### src/rtl/acq_window_ctrl.sv
// Acquisition window controller: ring-down dead time after each u_blank pulse,
// then a record_len-sample capture window; counts scans up to n_scans.
// Optional ADC over-range flag built only when ACQ_OVR_EN is defined.
module acq_window_ctrl #(
  parameter int DW = 14,
  parameter int LW = 8
) (
  input  logic          clk,
  input  logic          rst_n,
  input  logic          enable,
  input  logic          u_blank,
  input  logic [LW-1:0] dead_time,
  input  logic [LW-1:0] record_len,
  input  logic [LW-1:0] n_scans,
  input  logic [DW-1:0] adc_data,
  output logic          sample_valid,
  output logic [DW-1:0] sample_data,
  output logic [LW-1:0] sample_idx,
  output logic          scan_done,
  output logic          all_done,
  output logic          busy,
  output logic          ovr_flag
);

  typedef enum logic [1:0] {IDLE, DEAD, CAPT, DONE} state_t;

  localparam logic [LW-1:0] ONE = LW'(1);

  state_t        state;
  logic          u_blank_q;
  logic          fall;
  logic [LW-1:0] cnt;
  logic [LW-1:0] len_sh;
  logic [LW-1:0] nscan_sh;
  logic [LW-1:0] scan_cnt;

  assign fall = u_blank_q & ~u_blank;

`ifdef ACQ_OVR_EN
  logic ovr_hit;
  assign ovr_hit = (adc_data == '1) || (adc_data == '0);
`else
  assign ovr_flag = 1'b0;
`endif

  // cnt doubles as the dead-time down-counter and the in-scan sample index.
  always_ff @(posedge clk or negedge rst_n) begin
    if (!rst_n) begin
      state        <= IDLE;
      u_blank_q    <= 1'b0;
      cnt          <= '0;
      len_sh       <= '0;
      nscan_sh     <= '0;
      scan_cnt     <= '0;
      sample_valid <= 1'b0;
      sample_data  <= '0;
      sample_idx   <= '0;
      scan_done    <= 1'b0;
      all_done     <= 1'b0;
      busy         <= 1'b0;
`ifdef ACQ_OVR_EN
      ovr_flag     <= 1'b0;
`endif
    end else begin
      u_blank_q <= u_blank;
      scan_done <= 1'b0;
      if (!enable) begin
        state        <= IDLE;
        cnt          <= '0;
        scan_cnt     <= '0;
        sample_valid <= 1'b0;
        all_done     <= 1'b0;
        busy         <= 1'b0;
`ifdef ACQ_OVR_EN
        ovr_flag     <= 1'b0;
`endif
      end else begin
        case (state)
          IDLE: begin
            if (fall) begin
              len_sh   <= record_len;
              nscan_sh <= n_scans;
              busy     <= 1'b1;
              if (dead_time == '0) begin
                state <= CAPT;
                cnt   <= '0;
              end else begin
                state <= DEAD;
                cnt   <= dead_time - ONE;
              end
            end
          end
          DEAD: begin
            if (cnt == '0) state <= CAPT;
            else           cnt   <= cnt - ONE;
          end
          CAPT: begin
            if (cnt != len_sh) begin
              sample_valid <= 1'b1;
              sample_data  <= adc_data;
              sample_idx   <= cnt;
              cnt          <= cnt + ONE;
`ifdef ACQ_OVR_EN
              if (ovr_hit) ovr_flag <= 1'b1;
`endif
            end else begin
              sample_valid <= 1'b0;
              busy         <= 1'b0;
              scan_done    <= 1'b1;
              scan_cnt     <= scan_cnt + ONE;
              cnt          <= '0;
              if (nscan_sh != '0 && (scan_cnt + ONE) == nscan_sh) begin
                state    <= DONE;
                all_done <= 1'b1;
              end else begin
                state <= IDLE;
              end
            end
          end
          DONE: all_done <= 1'b1;
          default: state <= IDLE;
        endcase
      end
    end
  end

endmodule

### config.mk
export PLATFORM = asap7
export DESIGN_NAME = acq_window_ctrl
export DESIGN_NICKNAME = d
export VERILOG_FILES = /design/src/rtl/acq_window_ctrl.sv
export SDC_FILE = /design/constraint.sdc
export NUM_CORES = 1
export LEC_CHECK = 0
export BUFFER_PORTS_ARGS = -buffer_cell BUFx2_ASAP7_75t_R
export CAP_MARGIN = 15
export CORE_ASPECT_RATIO = 1.5
export CORE_MARGIN = 3
export CORE_UTILIZATION = 35
export CORNER = BC
export DETAILED_ROUTE_END_ITERATION = 6
export PLACE_DENSITY = 0.65
export SLEW_MARGIN = 30
export SYNTH_ARGS = -nofsm -noshare
export SYNTH_HDL_FRONTEND = slang
export SYNTH_SLANG_ARGS = --single-unit
### constraint.sdc
# times in ps, capacitances in fF
create_clock -name clk -period 685 [get_ports clk]
set_input_delay 205.5 -clock clk [delete_from_list [all_inputs] [get_ports clk]]
set_output_delay 205.5 -clock clk [all_outputs]
set_load 0.5 [all_outputs]
-- Yosys cells after proc, flatten, opt, wreduce, memory -nomap -nowiden
Index checks and enable logic that the tools add are counted.
- muxes and demuxes: 30
- bitwise gates (word level): 2
- reductions and logical operators: 12
- eq/ne operators: 15
- add/subtract/negate cells: 4
- operator list (cell ; number):
    $mux 8 ; 8
    $pmux 8 s3 ; 1
    $add 8x1->8 const B ; 2
    $logic_not 8->1 ; 2
    $sub 8x1->8 const B ; 2
    $ne 3x3->1 const B ; 5
    $reduce_and 3->1 ; 5
    $mux 1 ; 12
    $mux 2 ; 6
    $eq 8x8->1 ; 1
    $ne 8x8->1 ; 1
    $reduce_bool 8->1 ; 1
    $ne 3x1->1 const B ; 2
    $pmux 2 s3 ; 1
    $eq 2x2->1 const B ; 2
    $ne 4x1->1 const B ; 1
    $pmux 1 s2 ; 2
    $reduce_and 4->1 ; 1
    $eq 2x1->1 const B ; 1
    $logic_not 2->1 ; 1
    $ne 2x1->1 const B ; 1
    $ne 2x2->1 const B ; 1
    $reduce_and 2->1 ; 1
    $and 1x1->1 ; 1
    2 further kinds ; 2
- flip-flop bits (word level): 61
- bits of input ports: 42

-- Depth between registers and ports, before layout
Gate-level depths: netlist of run 1.
- word-level depth: 7
- mapped depth: 8
- gate-level depth less buffers: 6

-- Least setup slack after synthesis of run 1
No wires, ideal clock.
- path kind: input-to-reg
- start point: input u_blank
- end point: register cnt[7]
- data required time: 670.3 ps
- data arrival time: 337.7 ps
- setup time: 14.7 ps
- slack: 332.6 ps
- stages on the path: 6
- cells stage by stage: OA211x2 -> OA21x2 -> AOI21x1 -> NAND2x2 -> OA21x2 -> NOR2x2
- cells in the longest elaborated chain, start to end: 4
- ends and longest elaborated chain (item ; line ; RTL):
    start, declared ; 11 ; input logic u_blank,
    $not 1->1 ; 37 ; assign fall = u_blank_q & ~u_blank;
    $and 1x1->1 ; 37 ;
    $ne 3x3->1 (no line) ; n/a ;
    $reduce_and 3->1 (no line) ; n/a ;
    end signal, assigned ; 89 ; cnt <= dead_time - ONE;
    end signal, assigned ; 95 ; else cnt <= cnt - ONE;
    end signal, assigned ; 102 ; cnt <= cnt + ONE;
    end, declared ; 32 ; logic [LW-1:0] cnt;
No other way between the ends.
A chain may end at the register's enable or synchronous reset.

-- Worst setup path in the final report of run 1
- start point: input enable
- end point: register nscan_sh[6]
- cells in the longest elaborated chain, start to end: 1
- ends and longest elaborated chain (item ; line ; RTL):
    start, declared ; 10 ; input logic enable,
    $reduce_and 3->1 (no line) ; n/a ;
    end signal, assigned ; 82 ; nscan_sh <= n_scans;
    end, declared ; 34 ; logic [LW-1:0] nscan_sh;
No other way between the ends.

==> parameters.txt, run 1 <==
Parameter                              Value

Status
  Result of the run ... completed

Layout
  Fill cell total of the finished layout ... roughly 780
  Filler-free cell count of the finished design ... roughly 600
  Proportion of layout cells with a drive suffix above 1 ... a little under two fifths
  Antenna Diode Count ... 0
  Design area ... roughly 64 um2
  Total number of nets in the final design ... between 500 and 600
  Multi-input combinational cell area ... 26.1 um2
  Area used by sequential logic in the layout ... around 23 um2
  Final core utilization ... 43.0%
  Area added between synthesis and finish ... 20.5%

Clocking
  Max Buffers Root-to-Sink ... 2
  TritonCTS sink count ... between 60 and 70
  Resized Gates After CTS ... 0
  Clock Latency Late Sink ... 46 ps
  Number of buffers created by CTS ... 9
  Hold buffer count at cts ... 0
  TritonCTS clock tree ... done
  Library cell used as clock root buffer ... BUFx4_ASAP7_75t_R
  CTS H-Tree Depth ... 3
  Clock-pin transition on the worst setup and hold timing paths ... 15 ps
  Number of setup buffers added after CTS ... 0

Timing
  Post-Route Setup TNS ... 0 ps
  Final clock skew ... ~2.8 ps
  Final worst hold slack ... 39.9 ps
  Final setup fails ... 0
  Shortest period the worst path allows ... roughly 360 ps
  Slew of the pin with the lowest slew margin ... about 180 ps
  Number of pins with negative max-slew slack in the final report ... 0
  Final hold vios ... 0
  Final period utilization ... a little over half
  Setup repair after global routing missed its margin ... false
  Worst-case setup margin in the final layout ... 328 ps
  Fmax achieved ... ~2.8 GHz
  Max transition margin ... a little over two fifths

Placed design
  Cell count after placement ... about 580
  Detailed placement HPWL ... 908 um
  Instance area after placement ... a little over 60 um2
  Final weighted congestion in routability-driven placement ... slightly above 0.5
  Worst slack at placement ... 279 ps
  I/O Buffers ... between 60 and 70

Detailed routing
  Via count ... between 3000 and 4000
  Total wirelength of the detailed-routed design ... 1.14 mm
  Antenna Nets Post-Route ... 0
  Number of DRC markers after the initial detailed-route iteration ... 43
  Length of routed M4 wiring ... 95 um
  Per-cell routed wire length ... 1.90 um
  DRC viols ... 0
  Routed vias/inst ... roughly 6.0
  M3 wirelength from detailed routing ... between 500 and 600 um
  Drt first pass iters ... 3
  M2 Wirelength ... a little under 400 um

Yosys
  Cell count after synthesis ... between 300 and 400
  Area fraction of the dominant cell type after synthesis ... a little over two fifths
  Commonest cells post-synth ... DFFASRHQNx1_ASAP7_75t_R (61), INVx1_ASAP7_75t_R (45), AO21x1_ASAP7_75t_R (41), AND2x2_ASAP7_75t_R (23), NOR2x1_ASAP7_75t_R (20)
  Cell area after synthesis ... between 50 and 60 um2
  Library cells used by synthesis ... 39
  Most used standard cell by instance count after synthesis ... DFFASRHQNx1_ASAP7_75t_R
  Post-synthesis sequential element count ... 61
  Yosys Warn Count ... 1
  Share of flip-flops with an asynchronous set or reset ... 100%
  Share of synthesized area occupied by flip-flops and latches ... 43.4%
  Prevailing post-synth register cell ... DFFASRHQNx1_ASAP7_75t_R
  Synth area leader ... DFFASRHQNx1_ASAP7_75t_R
  Largest cells by area after synthesis ... DFFASRHQNx1_ASAP7_75t_R (43%), AO21x1_ASAP7_75t_R (6.7%), XNOR2x2_ASAP7_75t_R (5.7%)
  Post-Syn Area per Cell ... between 0.1 and 0.15 um2

Power
  Power consumption ... between 700 and 800 uW
  Worst VDD drop ... approximately 2.7 mV
  Leakage power of the design ... about 31 nW
  Pwr dens ... approximately 11000 nW/um2

Floorplan
  Overall die area ... between 300 and 400 um2
  Standard cell core area ... ~150 um2
  Starting density of the core ... a little over a third
  Ports placed on the boundary ... between 60 and 70
  Die width ... ~16 um
  Site Rows ... 55
  DIE HEIGHT ... 21.1 um

Hold path
  Hold Crit Class ... reg2reg

Critical path
  Critical path arrival ... 398 ps
  Slowest cell delay on critical path ... 99 ps
  Slack of the worst reg-to-reg path ... between 400 and 500 ps
  Kind of critical path ... in2reg
  Category of the worst setup path capture point ... flop
  Critical Path Start Type ... input pin
  Worst Path Required ... between 700 and 800 ps
  Worst-path cell chain ... BUFx2 -> AND4x1 -> INVx1 -> AO21x1
  Critical-path cell with the highest stage delay ... AND4x1_ASAP7_75t_R
  Largest fanout of any net on the critical path ... 30

Global route
  Global route total overflow ... 0
  Number of global-route vias before repair ... about 3600
  GR Util All Layers ... under 10%
  Pin count of the biggest net entering global routing ... 62
  Wire length of the first global-routing pass ... 1.81 mm

Flow run
  Max Cap Violations ... 0
[flip-flops by register name, summed over array words and instances, names as in the netlist]
signal and cells:
all_done 1, sample_valid 1, nscan_sh 8, scan_done 1, state 2, cnt 8, len_sh 8, sample_data 14
sample_idx 8, busy 1, scan_cnt 8, u_blank_q 1
[cell usage in the layout, fill, tap and decap left out, drive strengths merged, types with 3 or more instances in the layout]
cell type and n:
AND2 24, AND3 8, AND4 8, AO21 43
AO32 5, BUF 82, DFFASRHQN 61, INV 46
NAND2 18, NAND3 4, NOR2 22, OA21 18
OA211 3, OAI21 11, OAI22 7, OR2 7
OR3 8, OR4 8, TIEHI 61, XNOR2 19
XOR2 15
[logic make-up (layout without fill, tap and decap cells)]
group | after synthesis | after routing | synth area share, %
buffers and inverters | 65 | 128 | 7.39
other | 2 | 62 | 0.164
flip-flops | 61 | 61 | 43.4
AND/OR/NAND/NOR | 110 | 110 | 20.0
AO/OA/AOI/OAI | 94 | 94 | 18.8
XOR/XNOR | 34 | 34 | 10.2
[power breakdown]
part | internal (mW) | switching, mW
clock | 0.0533 | 0.0457
combinational | 0.202 | 0.151
sequential | 0.195 | 0.0569
[worst max-delay path, delay by kind of cell]
family / cells / cell delay [ps]
AOI/OAI and AO/OA: 1 / 23
buffers and inverters: 2 / 66
and+or+nand+nor: 1 / 99
[final timing paths]
path                                    start                         end  cells after the start
max reg2reg                cnt[0]$_DFFE_PN0P_        state[1]$_DFFE_PN0P_                      6
min                          busy$_DFFE_PN0P_            busy$_DFFE_PN0P_                      1
max                                    enable     nscan_sh[6]$_DFFE_PN0P_                      4
min in group asynchronous               rst_n       len_sh[0]$_DFFE_PN0P_                      1
max in group asynchronous               rst_n  sample_data[7]$_DFFE_PN0P_                      2
min reg2reg                  busy$_DFFE_PN0P_            busy$_DFFE_PN0P_                      1
[layout make-up]
type	count	share of cell area [%]
clock buffers	13	2.36
multi-input cells	238	40.7
tie cells	62	4.22
flip-flops and latches	61	36.0
well taps	110	5.00
inverters	45	3.07
clock inverters	1	0.114
repair buffers	69	8.52
[metal layers]
layer	GRT usage, %	up-vias	part of all wire, %
M1	-	1396	-
M2	7.25	1993	34
M3	8.77	134	51
M4	2.10	59	8.3
M5	1.85	2	5.7
M6	0	0	0
M7	0	-	0
Note: power is estimated with default switching activity, not from simulation.
==> run 2, diff against run 1 <==
ABC_AREA = 1   (was not set)
PLACE_DENSITY = 0.66   (was 0.65)
clock period = 320 ps   (was 685 ps; I/O delays follow)
==> parameters.txt, run 2 <==
Parameter                              Value

Status
  Result of the run ... completed

Global route
  Pin count of the biggest net entering global routing ... 39
  GR Util All Layers ... between 4 and 5%
  Global route total overflow ... 0
  Wire length of the first global-routing pass ... 1.98 mm
  Number of global-route vias before repair ... roughly 3800

Detailed routing
  Total wirelength of the detailed-routed design ... 1.28 mm
  Via count ... slightly below 4000
  Number of DRC markers after the initial detailed-route iteration ... 64
  Routed vias/inst ... between 5 and 6
  M2 Wirelength ... about 370 um
  DRC viols ... 0
  Per-cell routed wire length ... between 1.5 and 2 um
  Length of routed M4 wiring ... a little under 80 um
  Antenna Nets Post-Route ... 0
  Drt first pass iters ... 4
  M3 wirelength from detailed routing ... ~700 um

Power
  Pwr dens ... between 20000 and 25000 nW/um2
  Worst VDD drop ... 5.05 mV
  Leakage power of the design ... between 30 and 40 nW

Layout
  Proportion of layout cells with a drive suffix above 1 ... around 29%
  Max FFs per register ... 14
  Leading cell types in the layout, fill and taps excluded ... BUFx2_ASAP7_75t_R (68), INVx1_ASAP7_75t_R (65), DFFASRHQNx1_ASAP7_75t_R (61), TIEHIx1_ASAP7_75t_R (61), NOR2x1_ASAP7_75t_R (54)
  Total number of nets in the final design ... just under 600
  Top register by number of flip-flops ... sample_data
  Final core utilization ... between 40% and 50%
  Area added between synthesis and finish ... 20.6%
  Antenna Diode Count ... 0
  Most common library cell in the layout ignoring fill and taps ... BUFx2_ASAP7_75t_R

Placed design
  I/O Buffers ... 67
  Final weighted congestion in routability-driven placement ... ~0.54
  Detailed placement HPWL ... between 1 and 1.5 mm
  Worst slack at placement ... about 45 ps

Yosys
  Post-synthesis sequential element count ... around 60
  Most used standard cell by instance count after synthesis ... INVx1_ASAP7_75t_R
  Share of synthesized area occupied by flip-flops and latches ... 40.9%
  Library cells used by synthesis ... 29
  Post-Syn Area per Cell ... roughly 0.14 um2
  Prevailing post-synth register cell ... DFFASRHQNx1_ASAP7_75t_R
  Synth area leader ... DFFASRHQNx1_ASAP7_75t_R
  Share of flip-flops with an asynchronous set or reset ... 100%
  Largest cells by area after synthesis ... DFFASRHQNx1_ASAP7_75t_R (41%), NOR2x1_ASAP7_75t_R (8.4%), NAND2x1_ASAP7_75t_R (6.2%)
  Cell count after synthesis ... 418
  Yosys Warn Count ... 1
  Area fraction of the dominant cell type after synthesis ... approximately two fifths
  Commonest cells post-synth ... INVx1_ASAP7_75t_R (65), DFFASRHQNx1_ASAP7_75t_R (61), NOR2x1_ASAP7_75t_R (54), NAND2x1_ASAP7_75t_R (40)
  Cell area after synthesis ... 56.5 um2

Floorplan
  DIE HEIGHT ... between 20 and 25 um
  Starting density of the core ... a little over a third
  Ports placed on the boundary ... 69
  Standard cell core area ... around 160 um2
  Overall die area ... between 300 and 400 um2
  Die width ... ~16 um
  Site Rows ... 56

Clocking
  Library cell used as clock root buffer ... BUFx4_ASAP7_75t_R
  TritonCTS sink count ... 61
  Resized Gates After CTS ... 0
  Clock-pin transition on the worst setup and hold timing paths ... between 15 and 20 ps
  Max Buffers Root-to-Sink ... 2
  TritonCTS clock tree ... done
  CTS H-Tree Depth ... 3
  Number of setup buffers added after CTS ... 0
  Clock Latency Late Sink ... 46 ps
  Hold buffer count at cts ... 0
  Number of buffers created by CTS ... 9

Critical path
  Critical Path Start Type ... flop
  Critical path arrival ... a little under 300 ps
  Worst-path cell chain ... NAND2x1 -> NOR3x1 -> NAND3x1 -> NOR3x1 -> AND2x4 -> OR3x1 -> OAI21x1
  Worst Path Required ... 351 ps
  Critical-path cell with the highest stage delay ... DFFASRHQNx1_ASAP7_75t_R
  Category of the worst setup path capture point ... flop
  Cell occurring most often along the worst timing path ... NOR3x1_ASAP7_75t_R
  Slowest cell delay on critical path ... 56 ps
  Kind of critical path ... reg2reg
  Reg2Reg Depth ... 7
  Largest fanout of any net on the critical path ... 8

Hold path
  Hold Crit Class ... reg2reg
  Number of cells on the worst hold path ... 1

Timing
  Final clock skew ... 2.97 ps
  Number of pins with negative max-slew slack in the final report ... 0
  Setup repair after global routing missed its margin ... false
  Shortest period the worst path allows ... between 200 and 300 ps
  Final setup fails ... 0
  Post-Route Setup TNS ... 0 ps
  Slew of the pin with the lowest slew margin ... about 84 ps
  Final worst hold slack ... 38.8 ps
  Fmax achieved ... roughly 3.9 GHz
  Worst-case setup margin in the final layout ... around 61 ps
  Final hold vios ... 0
  Final period utilization ... roughly four fifths
  Max transition margin ... approximately 74%

Flow run
  Max Cap Violations ... 0
==> run 2: per-stage QoR <==
| stage | power [mW] | instances | cell area [um2] |
|---|---|---|---|
| 3_3_place_gp | 1.38 | 647 | 66.4 |
| 2_1_floorplan | 1.24 | 478 | 59.1 |
| 3_5_place_dp | 1.39 | 647 | 66.4 |
| 5_1_grt | 1.67 | 663 | 68.2 |
| 6_report | 1.61 | 663 | 68.2 |
| 4_1_cts | 1.62 | 663 | 68.2 |
==> run 2: critical path, delay by kind of cell, from the launching register on <==
| kind | cells | cell delay [ps] |
|---|---|---|
| compound gates | 1 | 18 |
| simple gates | 6 | 166 |
| flops | 1 | 56 |
==> run 2: final cells by class <==
| class | instances | area [um2] |
|---|---|---|
| clock buffer | 13 | 1.52 |
| clock inverter | 3 | 0.219 |
| fill | 844 | 87.8 |
| inverter | 67 | 2.96 |
| multi-input combinational | 272 | 28.7 |
| sequential | 61 | 23.1 |
| tap | 112 | 3.27 |
| tie | 62 | 2.71 |
| timing repair buffer | 73 | 5.64 |
==> run 2: kinds of logic after synthesis <==
| family | Yosys count | synth area share (%) |
|---|---|---|
| buffers and inverters | 83 | 8.08 |
| AO/OA/AOI/OAI | 113 | 21.1 |
| AND/OR/NAND/NOR | 137 | 23.5 |
| other | 2 | 0.155 |
| flip-flops | 61 | 40.9 |
| XOR/XNOR | 22 | 6.25 |
==> run 2: where the power goes <==
part / switching [mW] / internal, mW / leakage [nW] / total [mW]
combinational: 0.433 / 0.412 / 24.9 / 0.845
clock: 0.109 / 0.117 / 1.33 / 0.226
sequential: 0.116 / 0.420 / 6.85 / 0.536
==> run 2: path summary, 6_finish.rpt <==
check                           slack [ps]                      end               start
worst max-delay path                    61       cnt[7]$_DFFE_PN0P_  cnt[0]$_DFFE_PN0P_
worst min-delay path                    39         busy$_DFFE_PN0P_    busy$_DFFE_PN0P_
worst max register to register          61       cnt[7]$_DFFE_PN0P_  cnt[0]$_DFFE_PN0P_
worst min register to register          39         busy$_DFFE_PN0P_    busy$_DFFE_PN0P_
max in group asynchronous              194  scan_cnt[7]$_DFFE_PN0P_               rst_n
min in group asynchronous               60    len_sh[4]$_DFFE_PN0P_               rst_n
==> run 2: layer usage <==
layer | vias to the layer above | share of wire [%] | GRT usage [%]
M1 | 1519 | - | -
M2 | 2105 | 29 | 7.29
M3 | 167 | 54 | 9.90
M4 | 80 | 6.1 | 1.47
M5 | 0 | 10 | 2.85
M6 | 0 | 0 | 0
M7 | - | 0 | 0
==> run 3, diff against run 2 <==
ABC_AREA = 0   (was 1)
PLACE_DENSITY = 0.65   (was 0.66)
clock period = 245 ps   (was 320 ps; I/O delays follow)
==> parameters.txt, run 3 (same netlist as run 1, synthesis figures left out) <==
Parameter                              Value

Floorplan
  DIE HEIGHT ... roughly 21 um
  Overall die area ... approximately 340 um2
  Die width ... around 16 um
  Site Rows ... 55
  Ports placed on the boundary ... 69
  Standard cell core area ... roughly 150 um2
  Starting density of the core ... 35.7%

Placed design
  Detailed placement HPWL ... approximately 970 um
  Cell count after placement ... ~600
  Final weighted congestion in routability-driven placement ... approximately 0.53
  I/O Buffers ... 67
  Worst slack at placement ... between 10 and 15 ps

Critical path
  RR Endpoint ... sample_idx[1]$_DFFE_PN0P_
  Crit path launch ... cnt[0]$_DFFE_PN0P_
  Slack of the worst reg-to-reg path ... about 16 ps
  Kind of critical path ... reg2reg
  Worst Path Required ... about 280 ps
  Largest fanout of any net on the critical path ... 30
  Category of the worst setup path capture point ... flop
  FF-to-FF Start ... cnt[0]$_DFFE_PN0P_
  Critical Path Start Type ... flop
  Critical path arrival ... 262 ps
  Reg2Reg Depth ... 7
  Critical path endpoint ... sample_idx[1]$_DFFE_PN0P_

Timing
  Number of pins with negative max-slew slack in the final report ... 0
  Setup repair after global routing missed its margin ... false
  Final setup fails ... 0
  Shortest period the worst path allows ... 229 ps
  Final period utilization ... just over 90%
  Worst-case setup margin in the final layout ... roughly 16 ps
  Slew of the pin with the lowest slew margin ... 72.3 ps
  Max transition margin ... around 77%
  Final clock skew ... 3.01 ps
  Fmax achieved ... between 4 and 5 GHz
  Post-Route Setup TNS ... 0 ps
  Final hold vios ... 0

Global route
  Number of global-route vias before repair ... between 3000 and 4000
  Pin count of the biggest net entering global routing ... 31
  Wire length of the first global-routing pass ... 1.86 mm
  Global route total overflow ... 0
  GR Util All Layers ... around 4.2%

Layout
  Proportion of layout cells with a drive suffix above 1 ... between 40% and 50%
  Fill cell total of the finished layout ... 800
  Top register by number of flip-flops ... sample_data
  Area added between synthesis and finish ... 24.6%
  Max FFs per register ... 14
  Filler-free cell count of the finished design ... about 620
  Antenna Diode Count ... 0
  Leading cell types in the layout, fill and taps excluded ... BUFx2_ASAP7_75t_R (68), DFFASRHQNx1_ASAP7_75t_R (61), TIEHIx1_ASAP7_75t_R (61), INVx1_ASAP7_75t_R (45), AO21x1_ASAP7_75t_R (41)
  Total number of nets in the final design ... ~550
  Most common library cell in the layout ignoring fill and taps ... BUFx2_ASAP7_75t_R

Status
  Result of the run ... completed

Power
  Worst VDD drop ... ~6.7 mV
  Leakage power of the design ... between 30 and 40 nW
  Pwr dens ... approximately 32000 nW/um2

Flow run
  Max Cap Violations ... 0

Clocking
  Library cell used as clock root buffer ... BUFx4_ASAP7_75t_R
  CTS H-Tree Depth ... 3
  Hold buffer count at cts ... 0
  Number of setup buffers added after CTS ... 0
  Max Buffers Root-to-Sink ... 2
  TritonCTS sink count ... slightly above 60
  TritonCTS clock tree ... done
  Clock Latency Late Sink ... around 46 ps
  Clock-pin transition on the worst setup and hold timing paths ... around 16 ps
  Resized Gates After CTS ... 0
  Number of buffers created by CTS ... 9

Detailed routing
  Via count ... between 3000 and 4000
  Routed vias/inst ... 5.91
  Antenna Nets Post-Route ... 0
  DRC viols ... 0
  Total wirelength of the detailed-routed design ... 1.18 mm
  Per-cell routed wire length ... ~1.9 um
  Number of DRC markers after the initial detailed-route iteration ... 110
  Drt first pass iters ... 3

Hold path
  Hold Crit Class ... in2reg
  Min-delay src ... u_blank
## run 3: layer usage
| metal | vias up | GRT usage (%) | routed length (um) |
|---|---|---|---|
| M7 | - | 0 | 0 |
| M1 | 1440 | - | - |
| M2 | 2020 | 7.73 | 395 |
| M3 | 167 | 8.68 | 596 |
| M4 | 50 | 2.17 | 112 |
| M6 | 0 | 0 | 0 |
| M5 | 0 | 2.10 | 75 |
## run 3: critical path, cell delays in order (launching register included)
cell                     delay [ps]
DFFASRHQNx1_ASAP7_75t_R          57
XOR2x2_ASAP7_75t_R               27
OR4x1_ASAP7_75t_R                32
OR2x2_ASAP7_75t_R                25
AND3x2_ASAP7_75t_R               17
BUFx6f_ASAP7_75t_R               20
NAND2x1_ASAP7_75t_R              13
OA21x2_ASAP7_75t_R               17
## run 3: where the power goes
| group | leakage (nW) | total (mW) | internal (mW) | switching, mW |
|---|---|---|---|---|
| logic | 25.4 | 1.08 | 0.600 | 0.478 |
| clock network | 1.84 | 0.359 | 0.222 | 0.137 |
| registers | 6.75 | 0.660 | 0.545 | 0.115 |
| total | 34.0 | 2.10 | 1.37 | 0.730 |
## run 3: layout make-up
class / instances / area (um2) / area share, %
Tap cell: 110 / 3.21 / 4.83
Sequential cell: 61 / 23.1 / 34.8
Clock inverter: 1 / 0.0729 / 0.110
Tie cell: 62 / 2.71 / 4.09
Multi-Input combinational cell: 238 / 26.1 / 39.4
Timing Repair Buffer: 90 / 7.07 / 10.7
Clock buffer: 15 / 2.10 / 3.16
Inverter: 45 / 1.97 / 2.97
## run 3: worst min-delay path by stage
stage               depth (start not counted)                   to
floorplan                                   1     busy$_DFFE_PN0P_
global placement                            1     busy$_DFFE_PN0P_
detailed placement                          1     busy$_DFFE_PN0P_
CTS                                         1  u_blank_q$_DFF_PN0_
global route                                1  u_blank_q$_DFF_PN0_
finish                                      1  u_blank_q$_DFF_PN0_
## run 3: stage by stage
step / hold WS [ps] / util [%] / cell area [um2] / power, mW
after floorplan: 37.1 / - / 55.9 / 1.56
after global placement: 38.4 / 43.0 / 64.2 / 1.75
after global routing: 23.6 / 44.5 / 66.4 / 2.18
after detailed placement: 40.1 / 43.0 / 64.2 / 1.75
final: 27.0 / 44.5 / 66.4 / 2.10
after CTS: 25.8 / 44.5 / 66.4 / 2.12
